--- src/rtl/fir_coeff_loader_pkg.sv ---
// fir_coeff_loader_pkg
//   Shared definitions for the FIR coefficient loader and its bank:
//   loader state encoding, unity-reset coefficient, the clog2 helper and
//   the packed-bus convention (tap i at bits [width*i +: width]) so the
//   writer and the FIR filter reader agree on layout.
package fir_coeff_loader_pkg;

  typedef enum logic [1:0] {
    FIR_LD_IDLE      = 2'd0,
    FIR_LD_LOAD      = 2'd1,
    FIR_LD_WAIT_SWAP = 2'd2
  } fir_ld_state_t;

  // Value of tap 0 after reset; all other taps reset to zero (pass-through).
  localparam int unsigned FIR_UNITY_COEFF = 1;

  function automatic int unsigned fir_clog2(input int unsigned n);
    int unsigned r;
    r = 0;
    while ((64'd1 << r) < 64'(n)) r++;
    return r;
  endfunction

  // Low bit of tap 'tap' on the packed coefficient bus.
  function automatic int unsigned fir_tap_lsb(input int unsigned tap, input int unsigned width);
    return tap * width;
  endfunction

endpackage

--- src/rtl/fir_coeff_loader_bank.sv ---
// fir_coeff_bank
//   Shadow/active coefficient storage. The shadow bank is written one tap
//   at a time; on 'swap' the whole shadow bank is copied in parallel into
//   the active bank, which drives packed_coeff directly from registers.
//   Optional readback port when FIR_COEFF_READBACK_EN is defined.
// Ports:
//   clk, rst_n     clock, async active-low reset
//   wr_en          write wr_data into shadow[wr_addr]
//   wr_addr        shadow tap index
//   wr_data        coefficient, stored bit-exact
//   swap           copy shadow -> active on this edge
//   rd_addr        (FIR_COEFF_READBACK_EN) shadow read address
//   rd_data        (FIR_COEFF_READBACK_EN) shadow[rd_addr], 1-cycle latency
//   packed_coeff   active bank, tap i at [COEFF_WIDTH*i +: COEFF_WIDTH]
module fir_coeff_bank
  import fir_coeff_loader_pkg::*;
#(
  parameter  int unsigned COEFF_WIDTH = 8,
  parameter  int unsigned NUM_TAPS    = 4,
  localparam int unsigned IDX_W       = fir_clog2(NUM_TAPS)
) (
  input  logic                            clk,
  input  logic                            rst_n,
  input  logic                            wr_en,
  input  logic [IDX_W-1:0]                wr_addr,
  input  logic [COEFF_WIDTH-1:0]          wr_data,
  input  logic                            swap,
`ifdef FIR_COEFF_READBACK_EN
  input  logic [IDX_W-1:0]                rd_addr,
  output logic [COEFF_WIDTH-1:0]          rd_data,
`endif
  output logic [COEFF_WIDTH*NUM_TAPS-1:0] packed_coeff
);

  typedef logic [COEFF_WIDTH*NUM_TAPS-1:0] bank_t;
  localparam bank_t UNITY_BANK = bank_t'(FIR_UNITY_COEFF);

  logic [COEFF_WIDTH-1:0] shadow [NUM_TAPS];

  always_ff @(posedge clk or negedge rst_n) begin
    if (!rst_n) begin
      for (int unsigned i = 0; i < NUM_TAPS; i++) begin
        shadow[i[IDX_W-1:0]] <= '0;
      end
    end else if (wr_en) begin
      shadow[wr_addr] <= wr_data;
    end
  end

  always_ff @(posedge clk or negedge rst_n) begin
    if (!rst_n) begin
      packed_coeff <= UNITY_BANK;
    end else if (swap) begin
      for (int unsigned i = 0; i < NUM_TAPS; i++) begin
        packed_coeff[fir_tap_lsb(i, COEFF_WIDTH) +: COEFF_WIDTH] <= shadow[i[IDX_W-1:0]];
      end
    end
  end

`ifdef FIR_COEFF_READBACK_EN
  always_ff @(posedge clk or negedge rst_n) begin
    if (!rst_n) begin
      rd_data <= '0;
    end else if (int unsigned'(rd_addr) < NUM_TAPS) begin
      rd_data <= shadow[rd_addr];
    end else begin
      rd_data <= '0;
    end
  end
`endif

endmodule

--- src/rtl/fir_coeff_loader.sv ---
// fir_coeff_loader
//   Writer side of the FIR packed coefficient bus. Accepts a framed stream
//   of coefficients (valid/ready) into a shadow bank, then on a
//   sample-aligned swap_en strobe moves the full set to the active bank.
//   Optional shadow readback port: define FIR_COEFF_READBACK_EN.
// Ports:
//   clk, rst_n     clock, async active-low reset
//   load_start     pulse: begin/restart a frame
//   load_abort     pulse: discard frame in progress (highest priority)
//   coeff_in       coefficient for tap_index
//   coeff_valid    coeff_in valid
//   coeff_ready    transfer accepted this cycle (combinational in pulses)
//   swap_en        sample-boundary strobe enabling the bank swap
//   tap_index      next tap to be written
//   busy           FSM not idle
//   load_done      pulse in the cycle the new set appears on packed_coeff
//   packed_coeff   active bank, tap i at [COEFF_WIDTH*i +: COEFF_WIDTH]
//   rd_addr        (FIR_COEFF_READBACK_EN) shadow read address
//   rd_data        (FIR_COEFF_READBACK_EN) shadow readback, 1-cycle latency
module fir_coeff_loader
  import fir_coeff_loader_pkg::*;
#(
  parameter  int unsigned COEFF_WIDTH = 8,
  parameter  int unsigned NUM_TAPS    = 4,
  localparam int unsigned IDX_W       = fir_clog2(NUM_TAPS)
) (
  input  logic                            clk,
  input  logic                            rst_n,
  input  logic                            load_start,
  input  logic                            load_abort,
  input  logic [COEFF_WIDTH-1:0]          coeff_in,
  input  logic                            coeff_valid,
  output logic                            coeff_ready,
  input  logic                            swap_en,
  output logic [IDX_W-1:0]                tap_index,
  output logic                            busy,
  output logic                            load_done,
`ifdef FIR_COEFF_READBACK_EN
  input  logic [IDX_W-1:0]                rd_addr,
  output logic [COEFF_WIDTH-1:0]          rd_data,
`endif
  output logic [COEFF_WIDTH*NUM_TAPS-1:0] packed_coeff
);

  localparam logic [IDX_W-1:0] LAST_TAP = IDX_W'(NUM_TAPS - 1);

  fir_ld_state_t state;
  logic          wr_en;
  logic          swap;

  // Either pulse pre-empts data/swap in the same cycle.
  always_comb begin
    coeff_ready = (state == FIR_LD_LOAD) && !load_start && !load_abort;
    wr_en       = coeff_valid && coeff_ready;
    swap        = (state == FIR_LD_WAIT_SWAP) && swap_en && !load_start && !load_abort;
  end

  always_ff @(posedge clk or negedge rst_n) begin
    if (!rst_n) begin
      state     <= FIR_LD_IDLE;
      tap_index <= '0;
      busy      <= 1'b0;
      load_done <= 1'b0;
    end else begin
      load_done <= 1'b0;
      if (load_abort) begin
        state     <= FIR_LD_IDLE;
        tap_index <= '0;
        busy      <= 1'b0;
      end else if (load_start) begin
        state     <= FIR_LD_LOAD;
        tap_index <= '0;
        busy      <= 1'b1;
      end else begin
        case (state)
          FIR_LD_LOAD: begin
            if (wr_en) begin
              if (tap_index == LAST_TAP) begin
                state     <= FIR_LD_WAIT_SWAP;
                tap_index <= '0;
              end else begin
                tap_index <= tap_index + IDX_W'(1);
              end
            end
          end
          FIR_LD_WAIT_SWAP: begin
            if (swap) begin
              state     <= FIR_LD_IDLE;
              busy      <= 1'b0;
              load_done <= 1'b1;
            end
          end
          default: begin
            state <= FIR_LD_IDLE;
            busy  <= 1'b0;
          end
        endcase
      end
    end
  end

  fir_coeff_bank #(
    .COEFF_WIDTH (COEFF_WIDTH),
    .NUM_TAPS    (NUM_TAPS)
  ) u_bank (
    .clk          (clk),
    .rst_n        (rst_n),
    .wr_en        (wr_en),
    .wr_addr      (tap_index),
    .wr_data      (coeff_in),
    .swap         (swap),
`ifdef FIR_COEFF_READBACK_EN
    .rd_addr      (rd_addr),
    .rd_data      (rd_data),
`endif
    .packed_coeff (packed_coeff)
  );

endmodule

--- config.mk ---
export PLATFORM = ihp-sg13g2
export DESIGN_NAME = fir_coeff_loader
export DESIGN_NICKNAME = d
export VERILOG_FILES = /design/src/rtl/fir_coeff_loader_pkg.sv /design/src/rtl/fir_coeff_loader_bank.sv /design/src/rtl/fir_coeff_loader.sv
export SDC_FILE = /design/constraint.sdc
export NUM_CORES = 1
export LEC_CHECK = 0
export ABC_AREA = 1
export ABC_CLOCK_PERIOD_IN_PS = 1140
export BUFFER_PORTS_ARGS = -buffer_cell sg13g2_buf_4
export CAP_MARGIN = 20
export CORE_MARGIN = 20
export CORE_UTILIZATION = 56
export CTS_CLUSTER_DIAMETER = 100
export DETAILED_ROUTE_END_ITERATION = 10
export PLACE_DENSITY = 0.91
export SLEW_MARGIN = 5
export SYNTH_ARGS = -nofsm -noshare
export SYNTH_HDL_FRONTEND = slang
export SYNTH_SLANG_ARGS = --single-unit
--- constraint.sdc ---
create_clock -name clk -period 1.14 [get_ports clk]
set_input_delay 0.114 -clock clk [delete_from_list [all_inputs] [get_ports clk]]
set_output_delay 0.114 -clock clk [all_outputs]
set_load 0.1 [all_outputs]
==> metrics.md, run 1 <==
| Metric | Value |
|---|---|
| Via count | `2,626` |
| PnR Total Power | `~5500 uW` |
| Routed Wire Length | `~11,000 um` |
| H-Tree Level Count | `4` |
| Main synth FF type | `dfrbpq_1` |
| GRT Metal3 Usage | `10.8%` |
| Area Growth Syn to Fin | `28.6%` |
| Worst Hold Depth | `4` |
| Sequential-to-total area share from yosys stat | `62.8%` |
| Largest family of logic cells by synthesized area | `simple AND/OR/NAND/NOR gates` |
| Crit share post-route | `a little over nine tenths` |
| Largest area contributor in the netlist | `dfrbpq_1` |
| Clock buffer depth | `2` |
| Layout Cells excl Fill | `437` |
| Setup violators final | `0` |
| R2R cell count | `9` |
| Die height | `roughly 140 um` |
| Fraction of layout cells with a size suffix above 1 | `19.7%` |
| Simple-gate share of the synthesized area | `a little over a fifth` |
| Grt total ovfl | `0` |
| Area share of the largest cell type after synthesis | `a little over three fifths` |
| Post-synthesis compound-gate area fraction | `6.98%` |
| Well Taps | `0` |
| Cell leakage power | `0.201 uW` |
| Initial Util | `58.7%` |
| Startpoint Class | `input port` |
| Reg-to-Reg End | `u_bank.shadow[15]$_DFFE_PN0P_` |
| CP most frequent cell | `buf_1` |
| FMAX | `924 MHz` |
| Yosys reg bits | `70` |
| Net Count, Synth | `approximately 330` |
| R2r setup slk | `0.09 ns` |
| Antenna viol nets, final | `0` |
| Clock slew at reported path FFs | `0.04 ns` |
| Status | `finished, violations left` |
| Final Skew | `approximately 0.0089 ns` |
| Global-route wire length before repair | `16,800 um` |
| Initial drt markers | `about 220` |
| Antenna fix cells | `0` |
| Clock Sinks | `70` |
| Row cnt | `25` |
| IO buf count | `50` |
| Worst EP required | `1.33 ns` |
| Global route hottest layer | `Metal2` |
| DR pass1 iterations | `4` |
| Top cells by area, synth | `dfrbpq_1 63%, nand2_1 13%, o21ai_1 6.8%, nand4_1 4.8%, inv_1 4.6%` |
| Xor/xnor share of the synthesized area | `0%` |
| Metal2 usage | `22.0%` |
| CP Class | `input port to flip-flop` |
| Post-DP HPWL | `7430 um` |
| Die Footprint | `19,200 sq um` |
| Delay of the slowest critical-path stage | `0.39 ns` |
| Initial antenna violation count | `0` |
| Fin nets | `443` |
| Drt wl/cell | `25.2 um` |
| Worst Path Max Fanout | `8` |
| Mux contribution to synthesized area | `0%` |
| DRC viols | `0` |
| Die Width | `139 um` |
| Setup TNS | `0 ns` |
| Final hold slack | `0.0201 ns` |
| Slew at the pin closest to its max-slew limit | `0.213 ns` |
| Metal4 Track Usage GR | `0.338%` |
| Max-fanout violation count | `1` |
| CTS root buffer | `buf_4` |
| Final GP Congestion | `about 0.5` |
| Mapped Area | `5460 sq um` |
| Gr usage total | `under 10%` |
| CP bufs+invs | `4` |
| Min-Delay Startpoint | `swap_en` |
| Cells after synthesis | `between 300 and 400` |
| Final Hold Viols | `0` |
| Crit. End Element | `flip-flop` |
| Mean Syn Cell Area | `around 17 sq um` |
| Netlist cell types | `17` |
| Failing checks | `max-fanout violations` |
| Vias in the first global route | `2,531` |
| Count leader, synth | `nand2_1` |
| Critical path's slowest cell | `dlygate4sd3_1` |
| Crit-path cells | `buf_4 -> dlygate4sd3_1 -> nor2_2 -> nand3_1 -> buf_1 -> buf_1 -> o21ai_1` |
| CTS tree | `built` |
| Hold Path Class | `input port to flip-flop` |
| Post-placement cell count | `396` |
| Worst skew pair latency | `0.34 ns` |
| Maximum VDD drop | `between 7 and 8 mV` |
| Placeable Area | `slightly above 9000 sq um` |
| Crit path time final | `1.08 ns` |
| Largest net degree at the start of global routing | `17` |
| CP top delay family | `buffers and inverters` |
| Vias per cell | `6.01` |
| Hold EP | `state[1]$_DFFE_PN0P_` |
| Max_cap viols | `0` |
| Relative slew slack | `91.5%` |
| PwrDens | `785 nW/um^2` |
| Most frequent cells after synthesis | `96 x nand2_1, 70 x dfrbpq_1, 46 x inv_1, 41 x o21ai_1, 24 x nand4_1` |
| Warnings, synthesis | `1` |
| TritonCTS Buffers | `17` |
| I/O pins | `51` |
| R2R Path Start | `state[1]$_DFFE_PN0P_` |
| Max-slew violation count | `0` |
| CP Data Arrival Time | `around 1.3 ns` |
report_power, final:
group          internal [uW]  switching, uW
logic                    105            151
clock network           1080            689
registers               3450           34.8
total                   4630            875
metal layers:
| layer | part of all wire, % | wire [um] | vias to the layer above |
|---|---|---|---|
| Metal3 | 38 | 4150 | 123 |
| Metal1 | - | - | 1301 |
| Metal5 | 0 | 0 | - |
| Metal4 | 7.7 | 844 | 0 |
| Metal2 | 55 | 6030 | 1202 |
layout by cell type (no fill, tap or decap):
cell           synthesis  layout
a21oi_1                1       1
buf_1                  4      43
buf_16                 0       1
buf_2                  3       3
buf_4                  7      50
buf_8                  3      18
dfrbpq_1              70      68
dfrbpq_2               0       2
dlygate4sd3_1          0      12
inv_1                 46      56
inv_2                  3       3
nand2_1               96      96
nand2_2                3       3
nand3_1                7       7
nand4_1               24      24
nor2_1                 2       2
nor2_2                 5       5
nor3_2                 1       1
o21ai_1               41      41
or2_1                  1       1
stage by stage:
step / util [%] / cell area, sq um / worst slack [ns]
final: 75.5 / 7020 / 0.0581
after global routing: 75.5 / 7020 / -0.00884
after CTS: 74.5 / 6930 / 0.0196
after detailed placement: 67.8 / 6300 / 0.123
after global placement: 67.8 / 6300 / 0.171
after floorplan: - / 5460 / 0.144
cells by family (layout without fill, tap and decap cells):
group,after synthesis,after routing
simple gates,139,139
flops,70,70
compound gates,42,42
buf+inv,66,186
worst max-delay path by stage:
stage                        startpoint                                   to  slack, ns  cells past startpoint
2_1_floorplan  tap_index[1]$_DFFE_PN0P_        u_bank.shadow[10]$_DFFE_PN0P_       0.14                      6
3_3_place_gp                 load_start   u_bank.packed_coeff[4]$_DFFE_PN0P_       0.17                      6
3_5_place_dp                 load_start        u_bank.shadow[15]$_DFFE_PN0P_       0.12                      9
4_1_cts            state[1]$_DFFE_PN0P_                          coeff_ready       0.02                      6
5_1_grt                      load_abort   u_bank.packed_coeff[5]$_DFFE_PN0P_     -0.009                      7
6_report                     load_abort  u_bank.packed_coeff[28]$_DFFE_PN0P_       0.06                      7
what timing repair did:
action,in CTS,in global routing
endpoints found under the setup margin,1,1
setup buffers,1,1
gates resized for setup,3,3
hold buffers,9,3
endpoints found under the hold margin,28,1
pin swaps,1,1
worst reg2reg max path: cells and delay by family, from the launching register on:
| family | cells | stage delay, ns |
|---|---|---|
| buffers and inverters | 4 | 0.39 |
| and+or+nand+nor | 5 | 0.36 |
| DFF | 1 | 0.17 |
layout make-up:
type / instances / area, sq um
sequential: 70 / 3430
fill: 373 / 2280
timing repair buffer: 110 / 1340
clock inverter: 10 / 54.4
inverter: 49 / 272
clock buffer: 17 / 392
multi-input combinational: 181 / 1530
flip-flops by register name, summed over array words and instances, names as in the netlist:
register             cells
u_bank.shadow           32
load_done                1
busy                     1
state                    2
tap_index                2
u_bank.packed_coeff     32
No activity file was read; power rests on OpenSTA's default activity.
==> run 2: changes to the inputs <==
Settings changed: ABC_CLOCK_PERIOD_IN_PS 1140 to 900, CORE_UTILIZATION 56 to 50, CTS_CLUSTER_SIZE set to 8, PLACE_DENSITY 0.91 to 0.86.
Clock period 1.14 ns to 0.9 ns, I/O delays scaled along.
==> run 2 against run 1 <==
Effect of this change: global-route usage is 0.82 points lower; critical path depth is 1 lower; clock power is 27% higher; cell count is 1.4% higher; sequential cell count stayed put; sequential power is 27% higher; clock skew is 0.0025 ns lower; the run ends with max-fanout violations, negative setup slack unresolved; combinational power is 46% higher; wire length is 2.0% higher; die area is 8.5% higher.
==> metrics.md, run 2 (same netlist as run 1, synthesis figures left out) <==
| Metric | Value |
|---|---|
| Initial antenna violation count | `0 (unchanged)` |
| Setup violators final | `66 (+66)` |
| Clock buffer depth | `2 (unchanged)` |
| Cell leakage power | `0.242 uW (+21%)` |
| Clock Sinks | `70 (unchanged)` |
| Antenna fix cells | `0 (unchanged)` |
| Row cnt | `26 (+4.0%)` |
| Initial Util | `53.3% (-5.4 points)` |
| CP Class | `flip-flop to output pin` |
| Gr usage total | `7.08% (-0.82 points)` |
| Hold Path Class | `input port to flip-flop` |
| H-Tree Level Count | `4 (unchanged)` |
| PnR Total Power | `7030 uW (+28%)` |
| Max-fanout violation count | `1 (unchanged)` |
| Vias in the first global route | `2,480 (-2.0%)` |
| DR pass1 iterations | `4 (unchanged)` |
| Crit path time final | `1.00 ns` |
| Crit. End Element | `output pin` |
| Area Growth Syn to Fin | `37.4%` |
| Die Width | `144 um (+4.2%)` |
| Pre-CTS setup slack | `-0.0107 ns (-0.134 ns)` |
| Worst Path Max Fanout | `2 (-6)` |
| Well Taps | `0 (unchanged)` |
| Via count | `2,579 (-1.8%)` |
| Placeable Area | `10,200 sq um (+10%)` |
| Startpoint Class | `flip-flop` |
| Slew at the pin closest to its max-slew limit | `0.219 ns (+0.00604 ns)` |
| Post-DP HPWL | `7450 um (+0.24%)` |
| IO buf count | `50 (unchanged)` |
| Wl on Metal2 | `6520 um (+8.0%)` |
| Post-placement cell count | `394 (-0.51%)` |
| FMAX | `995 MHz` |
| Die Footprint | `20,900 sq um (+8.5%)` |
| Fin worst setup slack | `-0.105 ns (-0.163 ns)` |
| Final GP Congestion | `0.524 (+3.1%)` |
| Max-slew violation count | `0 (unchanged)` |
| DRC viols | `0 (unchanged)` |
| Fin nets | `449 (+1.4%)` |
| Antenna viol nets, final | `0 (unchanged)` |
| Global-route wire length before repair | `16,300 um (-3.2%)` |
| Largest regs | `u_bank.packed_coeff (32), u_bank.shadow (32)` |
| Failing checks | `max-fanout violations, negative setup slack` |
| Routed Wire Length | `11,300 um (+2.0%)` |
| Largest net degree at the start of global routing | `17 (unchanged)` |
| Grt total ovfl | `0 (unchanged)` |
| PwrDens | `937 nW/um^2 (+19%)` |
| I/O pins | `51 (unchanged)` |
| Worst EP required | `0.81 ns (-0.52 ns)` |
| Status | `finished, violations left` |
| Worst skew pair latency | `0.34 ns (about the same)` |
| Relative slew slack | `91.3% (-0.24 points)` |
| Setup TNS | `-3.57 ns (-3.57 ns)` |
| CP Data Arrival Time | `0.91 ns (-0.36 ns)` |
| Final Hold Viols | `0 (unchanged)` |
| CTS tree | `built` |
| Layout Cells excl Fill | `443 (+1.4%)` |
| Fillcell total | `416 (+12%)` |
| Maximum VDD drop | `8.52 mV (+18%)` |
| Drt wl/cell | `25.4 um (+0.66%)` |
| Crit share post-route | `112%` |
| RSZ-0062 raised after global routing | `true` |
| Most common cell after layout, fill and taps aside | `nand2_1` |
| DR WL Metal4 | `454 um (-46%)` |
| Max_cap viols | `0 (unchanged)` |
| Vias per cell | `5.82 (-3.1%)` |
| Fraction of layout cells with a size suffix above 1 | `28.2% (+8.5 points)` |
| Metal3 Routed Length | `4280 um (+3.2%)` |
| Die height | `144 um (+4.2%)` |
| Clock slew at reported path FFs | `0.03 ns (about the same)` |
| Initial drt markers | `176 (-19%)` |
| TritonCTS Buffers | `17 (unchanged)` |
| Most frequent cells in the layout | `88 x nand2_1, 67 x dfrbpq_1, 56 x buf_4` |
| CTS root buffer | `buf_4` |
| Final Skew | `0.00643 ns (-0.00247 ns)` |
==> run 2: cell type report <==
cell class                 instances  area, sq um  area share [%]
multi-input combinational        181         1570            20.9
clock buffer                      17          392            5.23
inverter                          49          278            3.70
timing repair buffer             116         1770            23.7
clock inverter                    10         54.4           0.726
sequential                        70         3430            45.8
==> run 2: through the flow <==
stage | util [%] | hold slack [ns] | instance area (sq um)
3_3_place_gp | 62.9 | 0.270 | 6440
3_5_place_dp | 62.9 | 0.278 | 6440
5_1_grt | 73.3 | -0.000633 | 7500
2_1_floorplan | - | 0.187 | 5470
4_1_cts | 70.0 | 0.000890 | 7160
6_report | 73.3 | 0.0140 | 7500
==> run 2: final timing paths <==
path / slack [ns] / cells after the start / end / from
setup reg to reg: -0.10 / 9 / tap_index[0]$_DFFE_PN0P_ / state[1]$_DFFE_PN0P_
hold / removal: 0.01 / 4 / state[0]$_DFFE_PN0P_ / load_abort
min in group asynchronous: 0.37 / 2 / u_bank.shadow[26]$_DFFE_PN0P_ / rst_n
hold reg to reg: 0.28 / 1 / u_bank.packed_coeff[0]$_DFFE_PN1P_ / u_bank.shadow[24]$_DFFE_PN0P_
setup / recovery: -0.10 / 6 / coeff_ready / state[1]$_DFFE_PN0P_
max in group asynchronous: 0.19 / 4 / u_bank.shadow[29]$_DFFE_PN0P_ / rst_n
==> run 2: power by group <==
part           switching, uW  internal (uW)
clock network            866           1370
logic                    210            162
registers               49.6           4370
==> run 2: layer usage <==
layer,vias up,part of all wire [%],track usage [%]
Metal5,-,0,0
Metal1,1308,-,-
Metal2,1205,58,19.5
Metal4,0,4.0,0.153
Metal3,66,38,9.86
==> run 2: timing repair <==
item                                    4_1_cts  5_1_grt
gates resized for setup                       9       36
endpoints found under the setup margin        6       68
hold buffers                                 11        0
endpoints found under the hold margin        35        0
setup buffers                                 4        7
pin swaps                                     3       13
==> run 2: critical path, stage by stage (launching register included) <==
cell,delay (ns)
dfrbpq_1,0.17
inv_2,0.03
nand2_2,0.05
nor2_2,0.08
buf_8,0.10
buf_16,0.07
buf_16,0.08
==> run 3: changes to the inputs <==
Settings changed: CORE_ASPECT_RATIO set to 0.7.
==> run 3 against run 2 <==
Effect of this change: the flow still finishes with violations (max-fanout violations, negative setup slack); hold slack improved by 0.047 ns; critical path depth unchanged; clock power is essentially flat; largest power group unchanged.
==> metrics.md, run 3 (same netlist as run 1, synthesis figures left out) <==
| Metric | Value |
|---|---|
| Status | `finished, violations left` |
| Failing checks | `max-fanout violations, negative setup slack` |
| Die Width | `165 um (+14%)` |
| Fraction of layout cells with a size suffix above 1 | `28.1% (-0.16 points)` |
| Worst EP required | `0.81 ns (about the same)` |
| Gr usage total | `6.83% (-0.25 points)` |
| Max-slew violation count | `0 (unchanged)` |
| Startpoint Class | `flip-flop` |
| Max-fanout violation count | `1 (unchanged)` |
| Fin nets | `448 (-0.22%)` |
| Final Util | `71.4% (-1.9 points)` |
| Global-route wire length before repair | `16,000 um (-1.7%)` |
| Area Growth Syn to Fin | `35.1%` |
| Die height | `127 um (-12%)` |
| Placed Instance Area | `6470 sq um (+0.48%)` |
| Most common cell after layout, fill and taps aside | `nand2_1` |
| DR WL Metal4 | `228 um (-50%)` |
| PwrDens | `950 nW/um^2 (+1.3%)` |
| Metal3 Routed Length | `4620 um (+7.9%)` |
| Fin worst setup slack | `-0.117 ns (-0.0125 ns)` |
| Comb pwr share | `5.0% (-0.3 points)` |
| Crit. End Element | `output pin` |
| Final Skew | `0.00285 ns (-0.00358 ns)` |
| Relative slew slack | `91.5% (+0.19 points)` |
| Vias in the first global route | `2,566 (+3.5%)` |
| Placeable Area | `10,300 sq um (+0.99%)` |
| Most frequent cells in the layout | `89 x nand2_1, 68 x dfrbpq_1, 60 x buf_4` |
| CTS tree | `built` |
| IO buf count | `50 (unchanged)` |
| Clock Sinks | `70 (unchanged)` |
| Final Instance Area | `7380 sq um (-1.6%)` |
| Slew at the pin closest to its max-slew limit | `0.214 ns (-0.00465 ns)` |
| TritonCTS Buffers | `17 (unchanged)` |
| Clock slew at reported path FFs | `0.03 ns (about the same)` |
| Sw Share | `15.8% (-0.19 points)` |
| Clk pwr share | `32.0% (+0.2 points)` |
| Clock buffer depth | `2 (unchanged)` |
| Vias per cell | `5.45 (-6.4%)` |
| PnR Total Power | `7010 uW (-0.30%)` |
| Antenna fix cells | `0 (unchanged)` |
| Sequential share of power | `63.0% (about the same)` |
| CP Class | `flip-flop to output pin` |
| Hold Path Class | `input port to flip-flop` |
| Setup TNS | `-2.32 ns (+1.25 ns)` |
| Row cnt | `22 (-15%)` |
| Cell leakage power | `0.251 uW (+3.6%)` |
| Layout Cells excl Fill | `442 (-0.23%)` |
| CP Data Arrival Time | `0.93 ns (+0.02 ns)` |
| Post-placement cell count | `396 (+0.51%)` |
| Worst Path Max Fanout | `2 (unchanged)` |
| Final GP Congestion | `0.519 (-0.99%)` |
| Drt wl/cell | `22.9 um (-9.9%)` |
| Initial drt markers | `119 (-32%)` |
| DRC viols | `0 (unchanged)` |
| Internal power | `5900 uW (about the same)` |
| I/O pins | `51 (unchanged)` |
| Crit path time final | `1.02 ns (+0.0125 ns)` |
| FMAX | `983 MHz (-1.2%)` |
| Largest regs | `u_bank.packed_coeff (32), u_bank.shadow (32)` |
| Grt total ovfl | `0 (unchanged)` |
| CTS root buffer | `buf_4` |
| Setup violators final | `62 (-6.1%)` |
| Initial antenna violation count | `0 (unchanged)` |
| Well Taps | `0 (unchanged)` |
| Initial Util | `52.8% (-0.52 points)` |
| RSZ-0062 raised after global routing | `true` |
| Crit share post-route | `113% (+1.4 points)` |
| Post-DP HPWL | `7320 um (-1.7%)` |
| Via count | `2,409 (-6.6%)` |
| Net Switching | `1110 uW (-1.5%)` |
| Die Footprint | `21,000 sq um (+0.64%)` |
| H-Tree Level Count | `4 (unchanged)` |
| Largest net degree at the start of global routing | `17 (unchanged)` |
| Maximum VDD drop | `15.6 mV (+83%)` |
| Routed Wire Length | `10,100 um (-10%)` |
| Antenna viol nets, final | `0 (unchanged)` |
| DR pass1 iterations | `4 (unchanged)` |
| Wl on Metal2 | `5270 um (-19%)` |
| Worst skew pair latency | `0.33 ns (about the same)` |
| Max_cap viols | `0 (unchanged)` |
| Final Hold Viols | `0 (unchanged)` |
run 3: changes by cell type in the layout (fill, tap and decap cells not counted), sizes merged:
cell / delta
buf: -2
dlygate4sd3: +1
run 3: final cells by class:
type	count	area, sq um
Fill cell	440	2960
Timing Repair Buffer	115	1670
Clock buffer	17	392
Sequential cell	70	3430
Clock inverter	10	54.4
Inverter	49	278
Multi-Input combinational cell	181	1550
run 3: repair_timing:
action	in CTS	in global routing
hold buffers	12	0
pin swaps	2	3
setup endpoints to repair	36	69
gates resized for setup	23	9
setup buffers	7	1
endpoints found under the hold margin	38	0
run 3: final timing paths:
check                                                      end                          start  cells after the start  slack (ns)
setup / recovery                                   coeff_ready           state[1]$_DFFE_PN0P_                      6       -0.12
hold / removal                            state[0]$_DFFE_PN0P_                    coeff_valid                      4        0.06
setup reg to reg            u_bank.packed_coeff[9]$_DFFE_PN0P_           state[1]$_DFFE_PN0P_                      9       -0.07
hold reg to reg             u_bank.packed_coeff[0]$_DFFE_PN1P_  u_bank.shadow[24]$_DFFE_PN0P_                      1        0.29
max in group asynchronous   u_bank.packed_coeff[2]$_DFFE_PN0P_                          rst_n                      4        0.25
min in group asynchronous  u_bank.packed_coeff[30]$_DFFE_PN0P_                          rst_n                      2        0.35
run 3: routing by layer:
metal,share of wire [%],global-route usage (%)
Metal5,0,0
Metal2,52,16.3
Metal3,46,11.5
Metal4,2.3,0
run 3: per-stage QoR:
| stage | hold slack [ns] | setup WS (ns) |
|---|---|---|
| 2_1_floorplan | 0.187 | -0.0534 |
| 3_3_place_gp | 0.274 | -0.00174 |
| 3_5_place_dp | 0.280 | -0.0462 |
| 4_1_cts | 0.0466 | -0.128 |
| 5_1_grt | 0.0449 | -0.188 |
| 6_report | 0.0610 | -0.117 |
run 3: power groups by stage:
stage               logic, uW  registers [uW]  clock network [uW]
detailed placement        288            4450                   0
global placement          279            4450                   0
CTS                       343            4410                2280
finish                    351            4410                2240
global route              381            4420                2410
floorplan                 123            4460                   0
run 3: critical path: stages (launching register included):
cell and delay, ns:
dfrbpq_1 0.18, inv_2 0.03, nand2_2 0.05, nor2_2 0.09, buf_8 0.10, buf_16 0.07
buf_16 0.08
